### config.mk
export PLATFORM = ihp-sg13g2
export DESIGN_NAME = axi_read_arbiter
export DESIGN_NICKNAME = d
export VERILOG_FILES = /design/src/rtl/axi_pkg.sv /design/src/rtl/rr_picker.sv /design/src/rtl/axi_read_arbiter.sv
export SDC_FILE = /design/constraint.sdc
export NUM_CORES = 1
export LEC_CHECK = 0
export BUFFER_PORTS_ARGS = -buffer_cell sg13g2_buf_2
export CAP_MARGIN = 20
export CORE_MARGIN = 25
export CORE_UTILIZATION = 35
export CTS_CLUSTER_SIZE = 7
export DETAILED_ROUTE_END_ITERATION = 12
export HOLD_SLACK_MARGIN = 0.03
export PLACE_DENSITY = 0.83
export SLEW_MARGIN = 20
export SYNTH_ARGS = -nofsm -noshare
export SYNTH_HDL_FRONTEND = slang
export SYNTH_HIERARCHICAL = 1
export SYNTH_SLANG_ARGS = --single-unit
export TNS_END_PERCENT = 1
### constraint.sdc
create_clock -name clk -period 1.75 [get_ports clk]
set_clock_uncertainty 0.1 [all_clocks]
set_input_delay 0.2625 -clock clk [delete_from_list [all_inputs] [get_ports clk]]
set_output_delay 0.2625 -clock clk [all_outputs]
set_load 0.01 [all_outputs]
### src/rtl/axi_pkg.sv
// rtl/axi_pkg.sv - shared AXI read-channel widths, master indices and arbiter state encoding
//
// Purpose : common definitions for the read arbiter and its round-robin picker.
// Ports   : none (package).
package axi_pkg;

    localparam int ID_W    = 4;
    localparam int ADDR_W  = 32;
    localparam int LEN_W   = 4;
    localparam int SIZE_W  = 3;
    localparam int BURST_W = 2;
    localparam int LOCK_W  = 2;
    localparam int CACHE_W = 4;
    localparam int PROT_W  = 3;
    localparam int DATA_W  = 32;
    localparam int RESP_W  = 2;

    localparam int MST_ICACHE   = 0;
    localparam int MST_DCACHE   = 1;
    localparam int MST_UNCACHED = 2;

    localparam logic [ID_W-1:0] ARID_ICACHE   = 4'd0;
    localparam logic [ID_W-1:0] ARID_DCACHE   = 4'd1;
    localparam logic [ID_W-1:0] ARID_UNCACHED = 4'd2;

    typedef enum logic [1:0] {
        ST_IDLE = 2'd0,
        ST_ADDR = 2'd1,
        ST_DATA = 2'd2,
        ST_HOLD = 2'd3
    } arb_state_t;

endpackage

### src/rtl/rr_picker.sv
// rtl/rr_picker.sv - combinational N-way round-robin priority encoder
//
// Purpose : picks the first requester after the previous owner, wrapping around.
// Ports   : req        - per-master request vector
//           last_owner - index of the most recent owner
//           winner     - selected master index (0 when nothing requests)
//           valid      - at least one master requests
module rr_picker
    import axi_pkg::*;
#(
    parameter int N     = 3,
    parameter int IDX_W = (N > 1) ? $clog2(N) : 1
) (
    input  logic [N-1:0]     req,
    input  logic [IDX_W-1:0] last_owner,
    output logic [IDX_W-1:0] winner,
    output logic             valid
);

    always_comb begin
        int idx;
        winner = '0;
        valid  = 1'b0;
        idx    = 0;
        // The previous owner is visited last, so it only wins when alone.
        for (int k = 1; k <= N; k++) begin
            idx = (int'(last_owner) + k) % N;
            if (!valid && req[idx]) begin
                valid  = 1'b1;
                winner = idx[IDX_W-1:0];
            end
        end
    end

endmodule

### src/rtl/axi_read_arbiter.sv
// rtl/axi_read_arbiter.sv - round-robin owner arbiter for the shared AXI read channel
//
// Purpose : grants the single AR/R channel to one of N read masters, routes the
//           owner's AR slice to the slave and the slave's R beats to the owner,
//           and holds ownership until the owner withdraws its request.
// Ports   : clk, rst                    - clock, synchronous active-high reset
//           m_req / m_grnt              - per-master request / registered one-hot grant
//           AXI_Load_Bus_busy           - arbiter not idle
//           m_ar* / m_arvalid/m_arready - packed per-master AR channels
//           m_r* / m_rvalid / m_rready  - broadcast R fields, per-master handshake
//           ar* / arvalid / arready     - AR channel towards the slave
//           r* / rvalid / rready        - R channel from the slave
module axi_read_arbiter
    import axi_pkg::*;
#(
    parameter int N_MASTERS = 3
) (
    input  logic                          clk,
    input  logic                          rst,
    input  logic [N_MASTERS-1:0]          m_req,
    output logic [N_MASTERS-1:0]          m_grnt,
    output logic                          AXI_Load_Bus_busy,
    input  logic [N_MASTERS*ID_W-1:0]     m_arid,
    input  logic [N_MASTERS*ADDR_W-1:0]   m_araddr,
    input  logic [N_MASTERS*LEN_W-1:0]    m_arlen,
    input  logic [N_MASTERS*SIZE_W-1:0]   m_arsize,
    input  logic [N_MASTERS*BURST_W-1:0]  m_arburst,
    input  logic [N_MASTERS*LOCK_W-1:0]   m_arlock,
    input  logic [N_MASTERS*CACHE_W-1:0]  m_arcache,
    input  logic [N_MASTERS*PROT_W-1:0]   m_arprot,
    input  logic [N_MASTERS-1:0]          m_arvalid,
    output logic [N_MASTERS-1:0]          m_arready,
    output logic [ID_W-1:0]               m_rid,
    output logic [DATA_W-1:0]             m_rdata,
    output logic [RESP_W-1:0]             m_rresp,
    output logic                          m_rlast,
    output logic [N_MASTERS-1:0]          m_rvalid,
    input  logic [N_MASTERS-1:0]          m_rready,
    output logic [ID_W-1:0]               arid,
    output logic [ADDR_W-1:0]             araddr,
    output logic [LEN_W-1:0]              arlen,
    output logic [SIZE_W-1:0]             arsize,
    output logic [BURST_W-1:0]            arburst,
    output logic [LOCK_W-1:0]             arlock,
    output logic [CACHE_W-1:0]            arcache,
    output logic [PROT_W-1:0]             arprot,
    output logic                          arvalid,
    input  logic                          arready,
    input  logic [ID_W-1:0]               rid,
    input  logic [DATA_W-1:0]             rdata,
    input  logic [RESP_W-1:0]             rresp,
    input  logic                          rlast,
    input  logic                          rvalid,
    output logic                          rready
);

    localparam int IDX_W = (N_MASTERS > 1) ? $clog2(N_MASTERS) : 1;

    function automatic logic [N_MASTERS-1:0] onehot(input logic [IDX_W-1:0] idx);
        logic [N_MASTERS-1:0] v;
        v      = '0;
        v[idx] = 1'b1;
        return v;
    endfunction

    arb_state_t       state;
    logic [IDX_W-1:0] owner;
    logic [IDX_W-1:0] last_owner;
    logic             ar_seen;
    logic [IDX_W-1:0] pick_winner;
    logic             pick_valid;

    logic [ID_W-1:0]    arid_s    [N_MASTERS];
    logic [ADDR_W-1:0]  araddr_s  [N_MASTERS];
    logic [LEN_W-1:0]   arlen_s   [N_MASTERS];
    logic [SIZE_W-1:0]  arsize_s  [N_MASTERS];
    logic [BURST_W-1:0] arburst_s [N_MASTERS];
    logic [LOCK_W-1:0]  arlock_s  [N_MASTERS];
    logic [CACHE_W-1:0] arcache_s [N_MASTERS];
    logic [PROT_W-1:0]  arprot_s  [N_MASTERS];

    for (genvar i = 0; i < N_MASTERS; i++) begin : g_slice
        assign arid_s[i]    = m_arid[i*ID_W +: ID_W];
        assign araddr_s[i]  = m_araddr[i*ADDR_W +: ADDR_W];
        assign arlen_s[i]   = m_arlen[i*LEN_W +: LEN_W];
        assign arsize_s[i]  = m_arsize[i*SIZE_W +: SIZE_W];
        assign arburst_s[i] = m_arburst[i*BURST_W +: BURST_W];
        assign arlock_s[i]  = m_arlock[i*LOCK_W +: LOCK_W];
        assign arcache_s[i] = m_arcache[i*CACHE_W +: CACHE_W];
        assign arprot_s[i]  = m_arprot[i*PROT_W +: PROT_W];
    end

    logic owner_req;
    logic owner_arvalid;
    logic owner_rready;

    assign owner_req     = m_req[owner];
    assign owner_arvalid = m_arvalid[owner];
    assign owner_rready  = m_rready[owner];

    rr_picker #(
        .N     (N_MASTERS),
        .IDX_W (IDX_W)
    ) u_picker (
        .req        (m_req),
        .last_owner (last_owner),
        .winner     (pick_winner),
        .valid      (pick_valid)
    );

    always_ff @(posedge clk) begin
        if (rst) begin
            state             <= ST_IDLE;
            owner             <= '0;
            last_owner        <= IDX_W'(N_MASTERS - 1);
            m_grnt            <= '0;
            AXI_Load_Bus_busy <= 1'b0;
            ar_seen           <= 1'b0;
        end else begin
            case (state)
                ST_IDLE: begin
                    if (pick_valid) begin
                        state             <= ST_ADDR;
                        owner             <= pick_winner;
                        last_owner        <= pick_winner;
                        m_grnt            <= onehot(pick_winner);
                        AXI_Load_Bus_busy <= 1'b1;
                        ar_seen           <= 1'b0;
                    end
                end
                ST_ADDR: begin
                    if (owner_arvalid) begin
                        ar_seen <= 1'b1;
                    end
                    if (owner_arvalid && arready) begin
                        state <= ST_DATA;
                    end else if (!owner_req && !owner_arvalid && !ar_seen) begin
                        // Owner gave up before presenting an address: nothing is
                        // outstanding at the slave, so the channel can be freed.
                        state             <= ST_IDLE;
                        m_grnt            <= '0;
                        AXI_Load_Bus_busy <= 1'b0;
                    end
                end
                ST_DATA: begin
                    if (rvalid && owner_rready && rlast) begin
                        state <= ST_HOLD;
                    end
                end
                ST_HOLD: begin
                    // Keep the grant until the owner leaves its post-data delay,
                    // otherwise it would be re-granted with a stale request.
                    if (!owner_req) begin
                        state             <= ST_IDLE;
                        m_grnt            <= '0;
                        AXI_Load_Bus_busy <= 1'b0;
                    end
                end
                default: begin
                    state <= ST_IDLE;
                end
            endcase
        end
    end

    always_comb begin
        arid      = '0;
        araddr    = '0;
        arlen     = '0;
        arsize    = '0;
        arburst   = '0;
        arlock    = '0;
        arcache   = '0;
        arprot    = '0;
        arvalid   = 1'b0;
        rready    = 1'b0;
        m_arready = '0;
        m_rvalid  = '0;
        if (state == ST_ADDR || state == ST_DATA) begin
            arid    = arid_s[owner];
            araddr  = araddr_s[owner];
            arlen   = arlen_s[owner];
            arsize  = arsize_s[owner];
            arburst = arburst_s[owner];
            arlock  = arlock_s[owner];
            arcache = arcache_s[owner];
            arprot  = arprot_s[owner];
        end
        if (state == ST_ADDR) begin
            arvalid          = owner_arvalid;
            m_arready[owner] = arready;
        end
        if (state == ST_DATA) begin
            rready          = owner_rready;
            m_rvalid[owner] = rvalid;
        end
    end

    // Beats go to the owner whatever their rid; the id is only passed through.
    assign m_rid   = rid;
    assign m_rdata = rdata;
    assign m_rresp = rresp;
    assign m_rlast = rlast;

endmodule

==> Word level (Yosys, flattened, before mapping) <==
Cells that the tools add are included.
{ "op_classes": {"muxes": 80, "n_eq_ne": 10, "n_bitwise": 3, "div": 3, "reduce_logical": 22, "order_cmp": 8, "add_sub_neg": 3} }
{ "op_table": {"columns": ["operator", "n"], "rows": [
  ["32-bit by 4-bit < comparator with 1-bit output (second input constant)", 3],
  ["32-bit by 3-bit modulo with 32-bit output (second input constant)", 3],
  ["32-bit two-way mux", 3],
  ["32-bit binary-select mux with 2-bit select", 1],
  ["3-bit two-way mux", 12],
  ["4-bit two-way mux", 9],
  ["2-bit two-way mux", 14],
  ["4-bit binary-select mux with 2-bit select", 3],
  ["1-bit two-way mux", 22],
  ["1-bit binary-select mux with 2-bit select", 6],
  ["3-bit binary-select mux with 2-bit select", 2],
  ["2-bit inequality test (second input constant)", 6],
  ["1-bit logical AND", 9],
  ["3-bit one-hot mux with 3 select lines", 1],
  ["2-bit binary-select mux with 2-bit select", 2],
  ["2-bit one-hot mux with 4 select lines", 1],
  ["2-bit by 2-bit adder with 3-bit output (second input constant)", 2],
  ["3-bit AND", 2],
  ["2-bit by 3-bit < comparator with 1-bit output (second input constant)", 2],
  ["1-bit logical NOT", 5],
  ["5-bit AND reduction", 1],
  ["1-bit demux with 2-bit select", 2],
  ["2-bit equality test (second input constant)", 2],
  ["2-bit by 1-bit greater-or-equal comparator with 1-bit output (second input constant)", 2],
  ["14 further kinds", 14]
]} }
{ "word_totals": {"in_bits": 214, "wordCells": 135, "output_inout_bits": 105, "regBits": 11} }

==> Longest topological paths before layout <==
Gate-level depths: netlist of the first run.
{ "depth": {"depth_word": 18, "mapped_depth": 7, "mapped_depth_nobuf": 6} }

==> Cells and area by module <==
The synthesis of the first run kept the hierarchy.
{ "modules_own_cells": {"columns": ["mod", "area_each_um2", "instances", "seq_area_each_um2", "cells_each"], "rows": [
  ["axi_read_arbiter", 3681.1, 1, 489.9, 309],
  ["rr_picker", 94.3, 1, 0.0, 10]
]} }

==> Worst setup path before layout of the first run <==
OpenSTA, ideal clock, no wires.
{ "synth_path": {"kind": "register to output", "from": "register owner[0]", "to": "output arlen[0]", "path_stages_with_launch": 7, "required_time_ps": 1387, "path_slack_ps": 428, "path_buffers": 3, "t_arrival_ps": 960, "cell_sequence": "dfrbpq_1 > buf_8 > buf_2 > buf_1 > mux2_1 > a22oi_1 > nor2_1"} }
{ "synth_via": {"elab_chain_len": 5} }
{ "synth_lines": {"columns": ["element", "line", "source"], "rows": [
  ["from (decl)", "axi_read_arbiter.sv:67", "logic [IDX_W-1:0] owner;"],
  ["from (signal assigned)", "axi_read_arbiter.sv:124", "owner <= pick_winner;"],
  ["2-bit inverter with 3-bit output (not written as such)", "axi_read_arbiter.sv:182", "arlen = arlen_s[owner];"],
  ["4-bit binary-select mux with 2-bit select", "axi_read_arbiter.sv:182", null],
  ["4-bit two-way mux (not written as such) (2 in series)", "axi_read_arbiter.sv:182", null],
  ["4-bit two-way mux", "axi_read_arbiter.sv:179", "if (state == ST_ADDR || state == ST_DATA) begin"],
  ["to (decl)", "axi_read_arbiter.sv:41", "output logic [LEN_W-1:0] arlen,"]
]} }
Every way passes these cells. The select of a mux whose other input is x is not followed.

==> Worst setup path after layout of the first run <==
{ "layout_path": {"from": "register owner[1]", "to": "output araddr[12]"} }
{ "layout_via": {"elab_chain_len": 5} }
{ "layout_lines": {"columns": ["element", "line", "source"], "rows": [
  ["2-bit inverter with 3-bit output (not written as such)", "axi_read_arbiter.sv:181", "araddr = araddr_s[owner];"],
  ["32-bit binary-select mux with 2-bit select", "axi_read_arbiter.sv:181", null],
  ["32-bit two-way mux (not written as such) (2 in series)", "axi_read_arbiter.sv:181", null],
  ["32-bit two-way mux", "axi_read_arbiter.sv:179", null],
  ["to (decl)", "axi_read_arbiter.sv:40", "output logic [ADDR_W-1:0] araddr,"]
]} }
Every way passes these cells. The select of a mux whose other input is x is not followed.

==> results of run 1 <==
==> registers in the layout, indices dropped and copies added, names as in the netlist <==
| signal | count |
|---|---|
| state | 2 |
| ar_seen | 1 |
| AXI_Load_Bus_busy | 1 |
| owner | 2 |
| m_grnt | 3 |
| last_owner | 1 |
==> cell families after synthesis <==
kind of cell,after synthesis
AOI/OAI and AO/OA,69
buffers and inverters,75
DFF,10
muxes,63
other,1
and+or+nand+nor,101
==> per-stage QoR <==
stage	util	hold slack [ps]	total power [W]	cells
finish	0.5616	149.7	0.001862	550
global route	0.5616	150.2	0.001998	550
CTS	0.5604	147.4	0.001865	550
detailed placement	0.5562	204.4	0.001748	547
global placement	0.5562	196.0	0.001720	547
floorplan	-	185.1	0.001178	328
==> final timing paths <==
kind,cells after the start,end,from,slack (ps)
max,6,araddr[12],owner[1],130
min,2,state[0],rst,150
max reg2reg,6,m_grnt[1],owner[0],320
min reg2reg,2,ar_seen,ar_seen,210
==> layout by cell type (no fill, tap or decap), drive strengths merged, types with 2 or more instances in the layout <==
master / count
nor2b: 9
and3: 3
nor3: 2
buf: 288
inv: 9
a221oi: 5
a22oi: 56
nand2b: 3
a21oi: 4
tiehi: 10
and2: 4
or2: 2
a21o: 3
nand2: 7
nor4: 2
mux2: 63
nor2: 64
dfrbpq: 10
nand4: 3
==> routing by layer <==
metal / up-vias / track usage / wire length (um)
Metal4: 4 / 0.0005765 / 498
Metal5: - / 0 / 10
Metal2: 1460 / 0.2546 / 10100
Metal1: 1564 / - / -
Metal3: 127 / 0.1368 / 7335
==> report_power, final <==
part           switching, W  total (W)  internal, W
Clock             0.0000473   0.000110    0.0000628
Sequential        0.0000210   0.000392     0.000371
Combinational      0.000686    0.00136     0.000674
==> worst reg2reg max path: cells and delay by family, from the launching register on <==
| kind | cells | stage delay [ps] |
|---|---|---|
| compound gates | 2 | 360 |
| simple gates | 1 | 120 |
| buf+inv | 1 | 160 |
| flops | 1 | 230 |
| mux | 2 | 340 |
==> cell type report <==
cell class / count / share of cell area
Sequential cell: 10 / 0.08282
Clock buffer: 3 / 0.007362
Timing Repair Buffer: 285 / 0.4282
Multi-Input combinational cell: 233 / 0.4610
Inverter: 9 / 0.008282
Tie cell: 10 / 0.01227
==> repair_timing <==
item	in CTS	in global routing
gates resized for setup	0	4
endpoints found under the hold margin	0	0
endpoints found under the setup margin	0	14
==> qor.txt, run 1 <==
CP max FO: 8
Avg Synthesized Cell Area: 11.84 um2
Most numerous cell in the Yosys netlist: nor2_1
Die Width: 153.9 um
Fin crit share: 0.9257
Worst Hold Class: primary input to flip-flop
Synthesized cell area: 0.003778 mm2
Post-synthesis simple-gate area fraction: 0.2153
Post-synthesis compound-gate area fraction: 0.2027
Die ar.: 0.02368 mm2
Kind of critical path: flip-flop to output port
Critical path buffer and inverter count: 4
Final WL: 17.94 mm
Warnings, synthesis: 4
RSZ-0062 raised after global routing: false
Initial antenna violation count: 0
CP cell instances: inv_1 > buf_1 > buf_1 > a22oi_1 > nor2_1 > buf_2
Top cell type's share of synthesized area: 0.3028
Worst Setup End Kind: output port
Antenna diode count: 0
Slowest stage delay, CP: 230 ps
Post-synthesis sequential area ratio: 0.1298
Maximum vdd drop: 2958 uV
Slew margin rel.: 0.8861
Initial core utilization: 0.3587
Post-layout nets: 766
Synthesis-to-finish area growth: 56.58%
GRT Total Usage: 0.09451
Number of remaining DRC errors: 0
Post-route cell area: 0.005915 mm2
Vias in the first global route: 3010
Core area: 0.01053 mm2
Final setup viols: 0
Fill count: 622
Maxcap violations: 0
Setup TNS: 0 ps
Longest Clk Path Bufs: 2
Most frequent cells after synthesis: 64 x nor2_1, 63 x mux2_1, 58 x buf_1
Hold Vio Cnt, Final: 0
Outcome: finished clean
Multiplexer area fraction after synthesis: 0.3028
H-tree depth: 1
Via count: 3155
CTS tree: done
Num Clock Sinks: 10
Largest family of logic cells by synthesized area: multiplexers
CP required: 1390 ps
Worst-Margin Slew: 285.6 ps
Prevailing post-synth register cell: dfrbpq_1
XOR/XNOR share of the synthesized area: 0
Static leakage: 326.8 nW
GP Congestion: 0.6488
DP Wirelength: 16.29 mm
Post-route setup slack: 130.0 ps
FF/Latch Area: 489.9 um2
Top-Level Pins: 319
First-pass iteration count of the detailed router: 4
Core Rows: 27
Synth area leader: mux2_1
CP top delay family: buffers and inverters
Power Dens Cells: 314.7 mW/mm2
Latest clock arrival within the worst-skew pair: 170 ps
First-pass GRT wire length: 24.39 mm
TAP cells: 0
Slowest stage cell, crit path: dfrbpq_1
Clock root cell: buf_4
Worst-path clk slew: 40 ps
Multi-input gate area: 0.002727 mm2
Post-synthesis register bit count: 10
CP startpoint kind: flip-flop
Layout cell share with drive strength beyond 1: 0.4636
TritonCTS buffer count: 3
I/O Buffers: 242
Achievable Freq: 617.3 MHz
Placed cell area: 0.005859 mm2
DIE HEIGHT: 153.9 um
Total grt overflow: 0
1st-iter DRT viols: 180
Synth Instances: 319
Post-route ant nets: 0
Vias per std cell: 5.736
WP data arrival: 1260 ps
Number of distinct library cells after synthesis: 25
Routed len/inst: 32.62 um
Largest net degree at the start of global routing: 9
Setup Buffers After CTS: 0
Max-fanout violation count: 0
Pins Over Slew Limit: 0
Dpl ws: 238.5 ps
Hold Buf Count CTS: 0
Critical path's most frequent cell: buf_1
Fin crit period: 1620 ps
Top post-synthesis cells by area: mux2_1 30%, a22oi_1 16%, dfrbpq_1 13%, nor2_1 12%, buf_1 11%
Power figures use the tool's default switching activity.
==> run 2: changes to the inputs <==
--- a/config.mk
+++ b/config.mk
@@ -7,6 +7,7 @@
 export LEC_CHECK = 0
 export BUFFER_PORTS_ARGS = -buffer_cell sg13g2_buf_2
 export CAP_MARGIN = 20
+export CORE_ASPECT_RATIO = 1.1
 export CORE_MARGIN = 25
 export CORE_UTILIZATION = 35
 export CTS_CLUSTER_SIZE = 7
==> qor.txt, run 2 (synthesis gave the netlist of run 1 again) <==
Max-fanout violation count: 0 (unchanged)
Kind of critical path: flip-flop to output port (unchanged)
Final setup viols: 0 (unchanged)
Largest net degree at the start of global routing: 9 (unchanged)
FF-to-FF setup slack: 310 ps (was 320 ps)
Worst Hold Class: primary input to flip-flop (unchanged)
Metal3 Wirelength: 7.853 mm (was 7.335 mm)
CP max FO: 8 (unchanged)
Maxcap violations: 0 (unchanged)
Routed len/inst: 32.65 um (was 32.62 um)
Fin crit share: 0.9530 (was 0.9257)
Most common cell after layout, fill and taps aside: buf_2 (unchanged)
Latest clock arrival within the worst-skew pair: 170 ps (about the same)
DIE HEIGHT: 159.0 um (was 153.9 um)
Vias per std cell: 5.636 (was 5.736)
Layout cell share with drive strength beyond 1: 0.4618 (was 0.4636)
TritonCTS buffer count: 3 (unchanged)
Die Width: 149.1 um (was 153.9 um)
Pins Over Slew Limit: 0 (unchanged)
Initial antenna violation count: 0 (unchanged)
First-pass GRT wire length: 24.54 mm (was 24.39 mm)
Vias in the first global route: 3094 (was 3010)
TAP cells: 0 (unchanged)
Post-route cell area: 0.005902 mm2 (was 0.005915 mm2)
Slew margin rel.: 0.8818 (was 0.8861)
Die ar.: 0.02369 mm2 (was 0.02368 mm2)
I/O Buffers: 242 (unchanged)
Longest Clk Path Bufs: 2 (unchanged)
Post-layout nets: 766 (unchanged)
CTS tree: done (unchanged)
Maximum vdd drop: 4127 uV (was 2958 uV)
H-tree depth: 1 (unchanged)
CP startpoint kind: flip-flop (unchanged)
Max FFs per register: 3 (unchanged)
Post-route ant nets: 0 (unchanged)
Clock root cell: buf_4 (unchanged)
Most frequent cells in the layout: 249 x buf_2, 63 x nor2_1, 63 x mux2_1, 56 x a22oi_1, 36 x buf_1 (was 248 x buf_2, 63 x nor2_1, 63 x mux2_1, 56 x a22oi_1, 35 x buf_1)
Synthesis-to-finish area growth: 56.24% (was 56.58%)
Hold depth: 2 (unchanged)
Core Rows: 28 (was 27)
Worst-path clk slew: 40 ps (about the same)
Wire length on Metal2: 9.438 mm (was 10.10 mm)
GP Congestion: 0.6333 (was 0.6488)
CP required: 1390 ps (about the same)
Worst r2r src: owner[0] (unchanged)
Number of remaining DRC errors: 0 (unchanged)
Hold Vio Cnt, Final: 0 (unchanged)
Slowest stage cell, crit path: dfrbpq_1 (unchanged)
Setup Buffers After CTS: 0 (unchanged)
Outcome: finished clean (unchanged)
Worst reg2reg path depth: 6 (unchanged)
Placed cell area: 0.005853 mm2 (was 0.005859 mm2)
Via count: 3100 (was 3155)
Critical path's most frequent cell: buf_1 (unchanged)
Post-route setup slack: 82.30 ps (was 130.0 ps)
Top reg by flops: m_grnt (unchanged)
CP cell instances: buf_1 > buf_1 > mux2_1 > a22oi_1 > nor2_1 > buf_2 (was inv_1 > buf_1 > buf_1 > a22oi_1 > nor2_1 > buf_2)
Critical R2R Capture: m_grnt[0] (was m_grnt[1])
Num Clock Sinks: 10 (unchanged)
Worst Hold Launch: rst (unchanged)
Worst hold path endpoint: state[0] (unchanged)
Dpl ws: 264.4 ps (was 238.5 ps)
Worst-Margin Slew: 296.3 ps (was 285.6 ps)
Core area: 0.01041 mm2 (was 0.01053 mm2)
RSZ-0062 raised after global routing: false (unchanged)
Largest registers: m_grnt x3, owner x2, state x2 (unchanged)
Setup TNS: 0 ps (unchanged)
Initial core utilization: 0.3627 (was 0.3587)
Final WL: 17.96 mm (was 17.94 mm)
Power Dens Cells: 313.7 mW/mm2 (was 314.7 mW/mm2)
DP Wirelength: 16.28 mm (was 16.29 mm)
1st-iter DRT viols: 236 (was 180)
First-pass iteration count of the detailed router: 4 (unchanged)
Top-Level Pins: 319 (unchanged)
GRT Total Usage: 0.09490 (was 0.09451)
WP data arrival: 1310 ps (was 1260 ps)
Antenna diode count: 0 (unchanged)
Slowest stage delay, CP: 230 ps (about the same)
Worst Setup End Kind: output port (unchanged)
Fin crit period: 1668 ps (was 1620 ps)
Total grt overflow: 0 (unchanged)
Metal4 wire length: 656 um (was 498 um)
Static leakage: 316.1 nW (was 326.8 nW)
Achievable Freq: 599.6 MHz (was 617.3 MHz)
Total power: 0.001852 W (was 0.001862 W)
## run 2: routing by layer
layer | global-route usage | part of all wire | vias up
Metal5 | 0 | 0.00033 | -
Metal2 | 0.2377 | 0.53 | 1414
Metal4 | 0.007950 | 0.037 | 2
Metal3 | 0.1440 | 0.44 | 115
Metal1 | - | - | 1569
## run 2: cell type report
| type | instances | area, um2 |
|---|---|---|
| Multi-Input combinational cell | 233 | 2727 |
| Inverter | 9 | 48.99 |
| Timing Repair Buffer | 285 | 2520 |
| Clock buffer | 3 | 43.55 |
| Fill cell | 628 | 4512 |
| Tie cell | 10 | 72.58 |
| Sequential cell | 10 | 489.9 |
## run 2: critical path: cells and delay by family, from the launching register on
kind,cells,cell delay (ps)
flip-flops,1,230
AND/OR/NAND/NOR,1,70
buffers and inverters,3,530
AO/OA/AOI/OAI,1,100
multiplexers,1,210
## run 2: worst max path at each step
stage | startpoint | end | slack [ps] | cells past startpoint
CTS | owner[0] | araddr[24] | 70 | 6
finish | owner[0] | araddr[24] | 80 | 6
detailed placement | owner[0] | araddr[24] | 260 | 6
global placement | state[0] | arlock[1] | 300 | 7
global route | owner[0] | araddr[24] | 3 | 6
floorplan | owner[0] | arlen[0] | 430 | 6
## run 2: power by group
group	internal [W]	switching [W]
clock	0.0000629	0.0000498
combinational	0.000664	0.000679
sequential	0.000371	0.0000254
total	0.00110	0.000754
## run 2: per-stage QoR
step	utilization	cells	hold WS, ps
after floorplan	-	328	185.1
after global placement	0.5620	547	199.2
after detailed placement	0.5620	547	225.1
after CTS	0.5662	550	176.4
after global routing	0.5667	550	187.5
final	0.5667	550	175.9
## run 2: repair_timing
item	in CTS	in global routing
resized for setup	0	2
setup endpoints to repair	0	22
hold buffers	0	0
==> run 3: changes to the inputs <==
--- a/config.mk
+++ b/config.mk
@@ -7,13 +7,15 @@
 export LEC_CHECK = 0
 export BUFFER_PORTS_ARGS = -buffer_cell sg13g2_buf_2
 export CAP_MARGIN = 20
+export CELL_PAD_IN_SITES_DETAIL_PLACEMENT = 1
+export CELL_PAD_IN_SITES_GLOBAL_PLACEMENT = 1
 export CORE_ASPECT_RATIO = 1.1
 export CORE_MARGIN = 25
-export CORE_UTILIZATION = 35
+export CORE_UTILIZATION = 22
 export CTS_CLUSTER_SIZE = 7
 export DETAILED_ROUTE_END_ITERATION = 12
 export HOLD_SLACK_MARGIN = 0.03
-export PLACE_DENSITY = 0.83
+export PLACE_DENSITY_LB_ADDON = 0.1
 export SLEW_MARGIN = 20
 export SYNTH_ARGS = -nofsm -noshare
 export SYNTH_HDL_FRONTEND = slang
==> qor.txt, run 3 (synthesis gave the netlist of run 1 again) <==
Pins Over Slew Limit: 0 (unchanged)
CP max FO: 8 (unchanged)
Vias per std cell: 5.416 (was 5.636)
Routed len/inst: 35.79 um (was 32.65 um)
Slowest stage cell, crit path: dfrbpq_1 (unchanged)
Number of remaining DRC errors: 0 (unchanged)
Hold Vio Cnt, Final: 0 (unchanged)
Worst reg2reg path depth: 6 (unchanged)
DIE HEIGHT: 187.4 um (was 159.0 um)
Final setup viols: 0 (unchanged)
Vias in the first global route: 3276 (was 3094)
TAP cells: 0 (unchanged)
Num Clock Sinks: 10 (unchanged)
Latest clock arrival within the worst-skew pair: 170 ps (about the same)
CP top delay family: buffers and inverters (unchanged)
Hold depth: 2 (unchanged)
Fin crit share: 0.9344 (was 0.9530)
Largest net degree at the start of global routing: 9 (unchanged)
Comb pwr share: 0.736 (was 0.725)
Top-Level Pins: 319 (unchanged)
Fin crit period: 1635 ps (was 1668 ps)
Largest registers: m_grnt x3, owner x2, state x2 (unchanged)
I/O Buffers: 242 (unchanged)
Core Rows: 35 (was 28)
GP Congestion: 0.6344 (was 0.6333)
DP Wirelength: 17.93 mm (was 16.28 mm)
Sw Ratio: 0.4068 (was 0.4072)
Power Dens Cells: 322.6 mW/mm2 (was 313.7 mW/mm2)
CP required: 1390 ps (about the same)
GRT Total Usage: 0.07601 (was 0.09490)
Critical path's most frequent cell: buf_2 (was buf_1)
Critical path buffer and inverter count: 3 (unchanged)
Worst Setup End Kind: output port (unchanged)
Cell-internal power: 0.001144 W (was 0.001097 W)
CTS tree: done (unchanged)
CP startpoint kind: flip-flop (unchanged)
Slew margin rel.: 0.8808 (was 0.8818)
Total grt overflow: 0 (unchanged)
1st-iter DRT viols: 135 (was 236)
Kind of critical path: flip-flop to output port (unchanged)
Top reg by flops: m_grnt (unchanged)
Die ar.: 0.03279 mm2 (was 0.02369 mm2)
Switch Pwr: 0.0007849 W (was 0.0007540 W)
RSZ-0062 raised after global routing: false (unchanged)
Max FFs per register: 3 (unchanged)
Slowest stage delay, CP: 280 ps (was 230 ps)
Static leakage: 634.1 nW (was 316.1 nW)
First-pass GRT wire length: 27.32 mm (was 24.54 mm)
Core area: 0.01645 mm2 (was 0.01041 mm2)
Initial antenna violation count: 0 (unchanged)
Final WL: 19.72 mm (was 17.96 mm)
Achievable Freq: 611.6 MHz (was 599.6 MHz)
Maxcap violations: 0 (unchanged)
First-pass iteration count of the detailed router: 4 (unchanged)
Maximum vdd drop: 5646 uV (was 4127 uV)
Outcome: finished clean (unchanged)
Worst-path clk slew: 40 ps (about the same)
Stages on worst setup path: 6 (unchanged)
Layout cell share with drive strength beyond 1: 0.4755 (was 0.4618)
Antenna diode count: 0 (unchanged)
Clock root cell: buf_4 (unchanged)
Clk network pwr share: 0.061 (about the same)
Most common cell after layout, fill and taps aside: buf_2 (unchanged)
Worst Hold Class: primary input to flip-flop (unchanged)
H-tree depth: 1 (unchanged)
Longest Clk Path Bufs: 2 (unchanged)
Min Hold Slack: 144.7 ps (was 175.9 ps)
Initial core utilization: 0.2297 (was 0.3627)
Seq pwr share: 0.204 (was 0.214)
Via count: 2984 (was 3100)
Setup TNS: 0 ps (unchanged)
Hold Buf Count CTS: 0 (unchanged)
TritonCTS buffer count: 3 (unchanged)
Max-fanout violation count: 0 (unchanged)
Die Width: 174.9 um (was 149.1 um)
Post-layout nets: 767 (was 766)
Fill count: 1313 (was 628)
CP cell instances: buf_2 > buf_1 > mux2_1 > a22oi_1 > nor2_1 > buf_2 (was buf_1 > buf_1 > mux2_1 > a22oi_1 > nor2_1 > buf_2)
Synthesis-to-finish area growth: 58.31% (was 56.24%)
Most frequent cells in the layout: 251 x buf_2, 63 x nor2_1, 63 x mux2_1, 56 x a22oi_1, 30 x buf_1 (was 249 x buf_2, 63 x nor2_1, 63 x mux2_1, 56 x a22oi_1, 36 x buf_1)
WP data arrival: 1270 ps (was 1310 ps)
Post-route ant nets: 0 (unchanged)
Worst-Margin Slew: 298.9 ps (was 296.3 ps)
[run 3: area by class of cell]
cell class | instances | area, um2 | share of cell area
clock buffers | 3 | 43.55 | 0.007282
inverters | 9 | 48.99 | 0.008192
multi-input cells | 233 | 2731 | 0.4566
flip-flops and latches | 10 | 489.9 | 0.08192
tie cells | 10 | 72.58 | 0.01214
repair buffers | 286 | 2595 | 0.4339
[run 3: power groups by stage]
stage / sequential (W) / combinational [W] / clock (W)
after floorplan: 0.000393 / 0.000785 / 0
after global placement: 0.000397 / 0.00143 / 0
after detailed placement: 0.000398 / 0.00143 / 0
after CTS: 0.000394 / 0.00144 / 0.000121
after global routing: 0.000398 / 0.00156 / 0.000130
final: 0.000393 / 0.00142 / 0.000117
[run 3: repair_timing]
item | 4_1_cts | 5_1_grt
gates resized for setup | 1 | 5
gates cloned | 0 | 0
setup buffers | 0 | 0
endpoints found under the setup margin | 9 | 24
pin swaps | 0 | 0
[run 3: path summary, 6_finish.rpt]
kind                            slack (ps)  startpoint         to
worst min register to register         220     ar_seen    ar_seen
worst min-delay path                   140         rst   state[0]
worst max register to register         270    owner[0]  m_grnt[0]
worst max-delay path                   110    owner[0]  arprot[0]
[run 3: layer usage]
metal   global-route usage  wire, um
Metal2              0.1877     10570
Metal4           0.0009321       234
Metal3              0.1221      8914
Metal5                   0         0
[run 3: stage by stage]
step / worst slack (ps) / instance area, um2 / total power [W] / cells / utilization
after floorplan: 427.7 / 3843 / 0.001178 / 328 / -
after global placement: 246.5 / 5922 / 0.001830 / 548 / 0.3601
after detailed placement: 178.5 / 5922 / 0.001831 / 548 / 0.3601
after CTS: 31.04 / 5969 / 0.001958 / 551 / 0.3629
after global routing: 6.856 / 5980 / 0.002087 / 551 / 0.3636
final: 114.8 / 5980 / 0.001929 / 551 / 0.3636
[run 3: worst register-to-register path: cells and delay by family (launching register included)]
family / cells / stage delay [ps]
AND/OR/NAND/NOR: 1 / 130
multiplexers: 2 / 320
AO/OA/AOI/OAI: 2 / 380
flip-flops: 1 / 280
buffers and inverters: 1 / 150
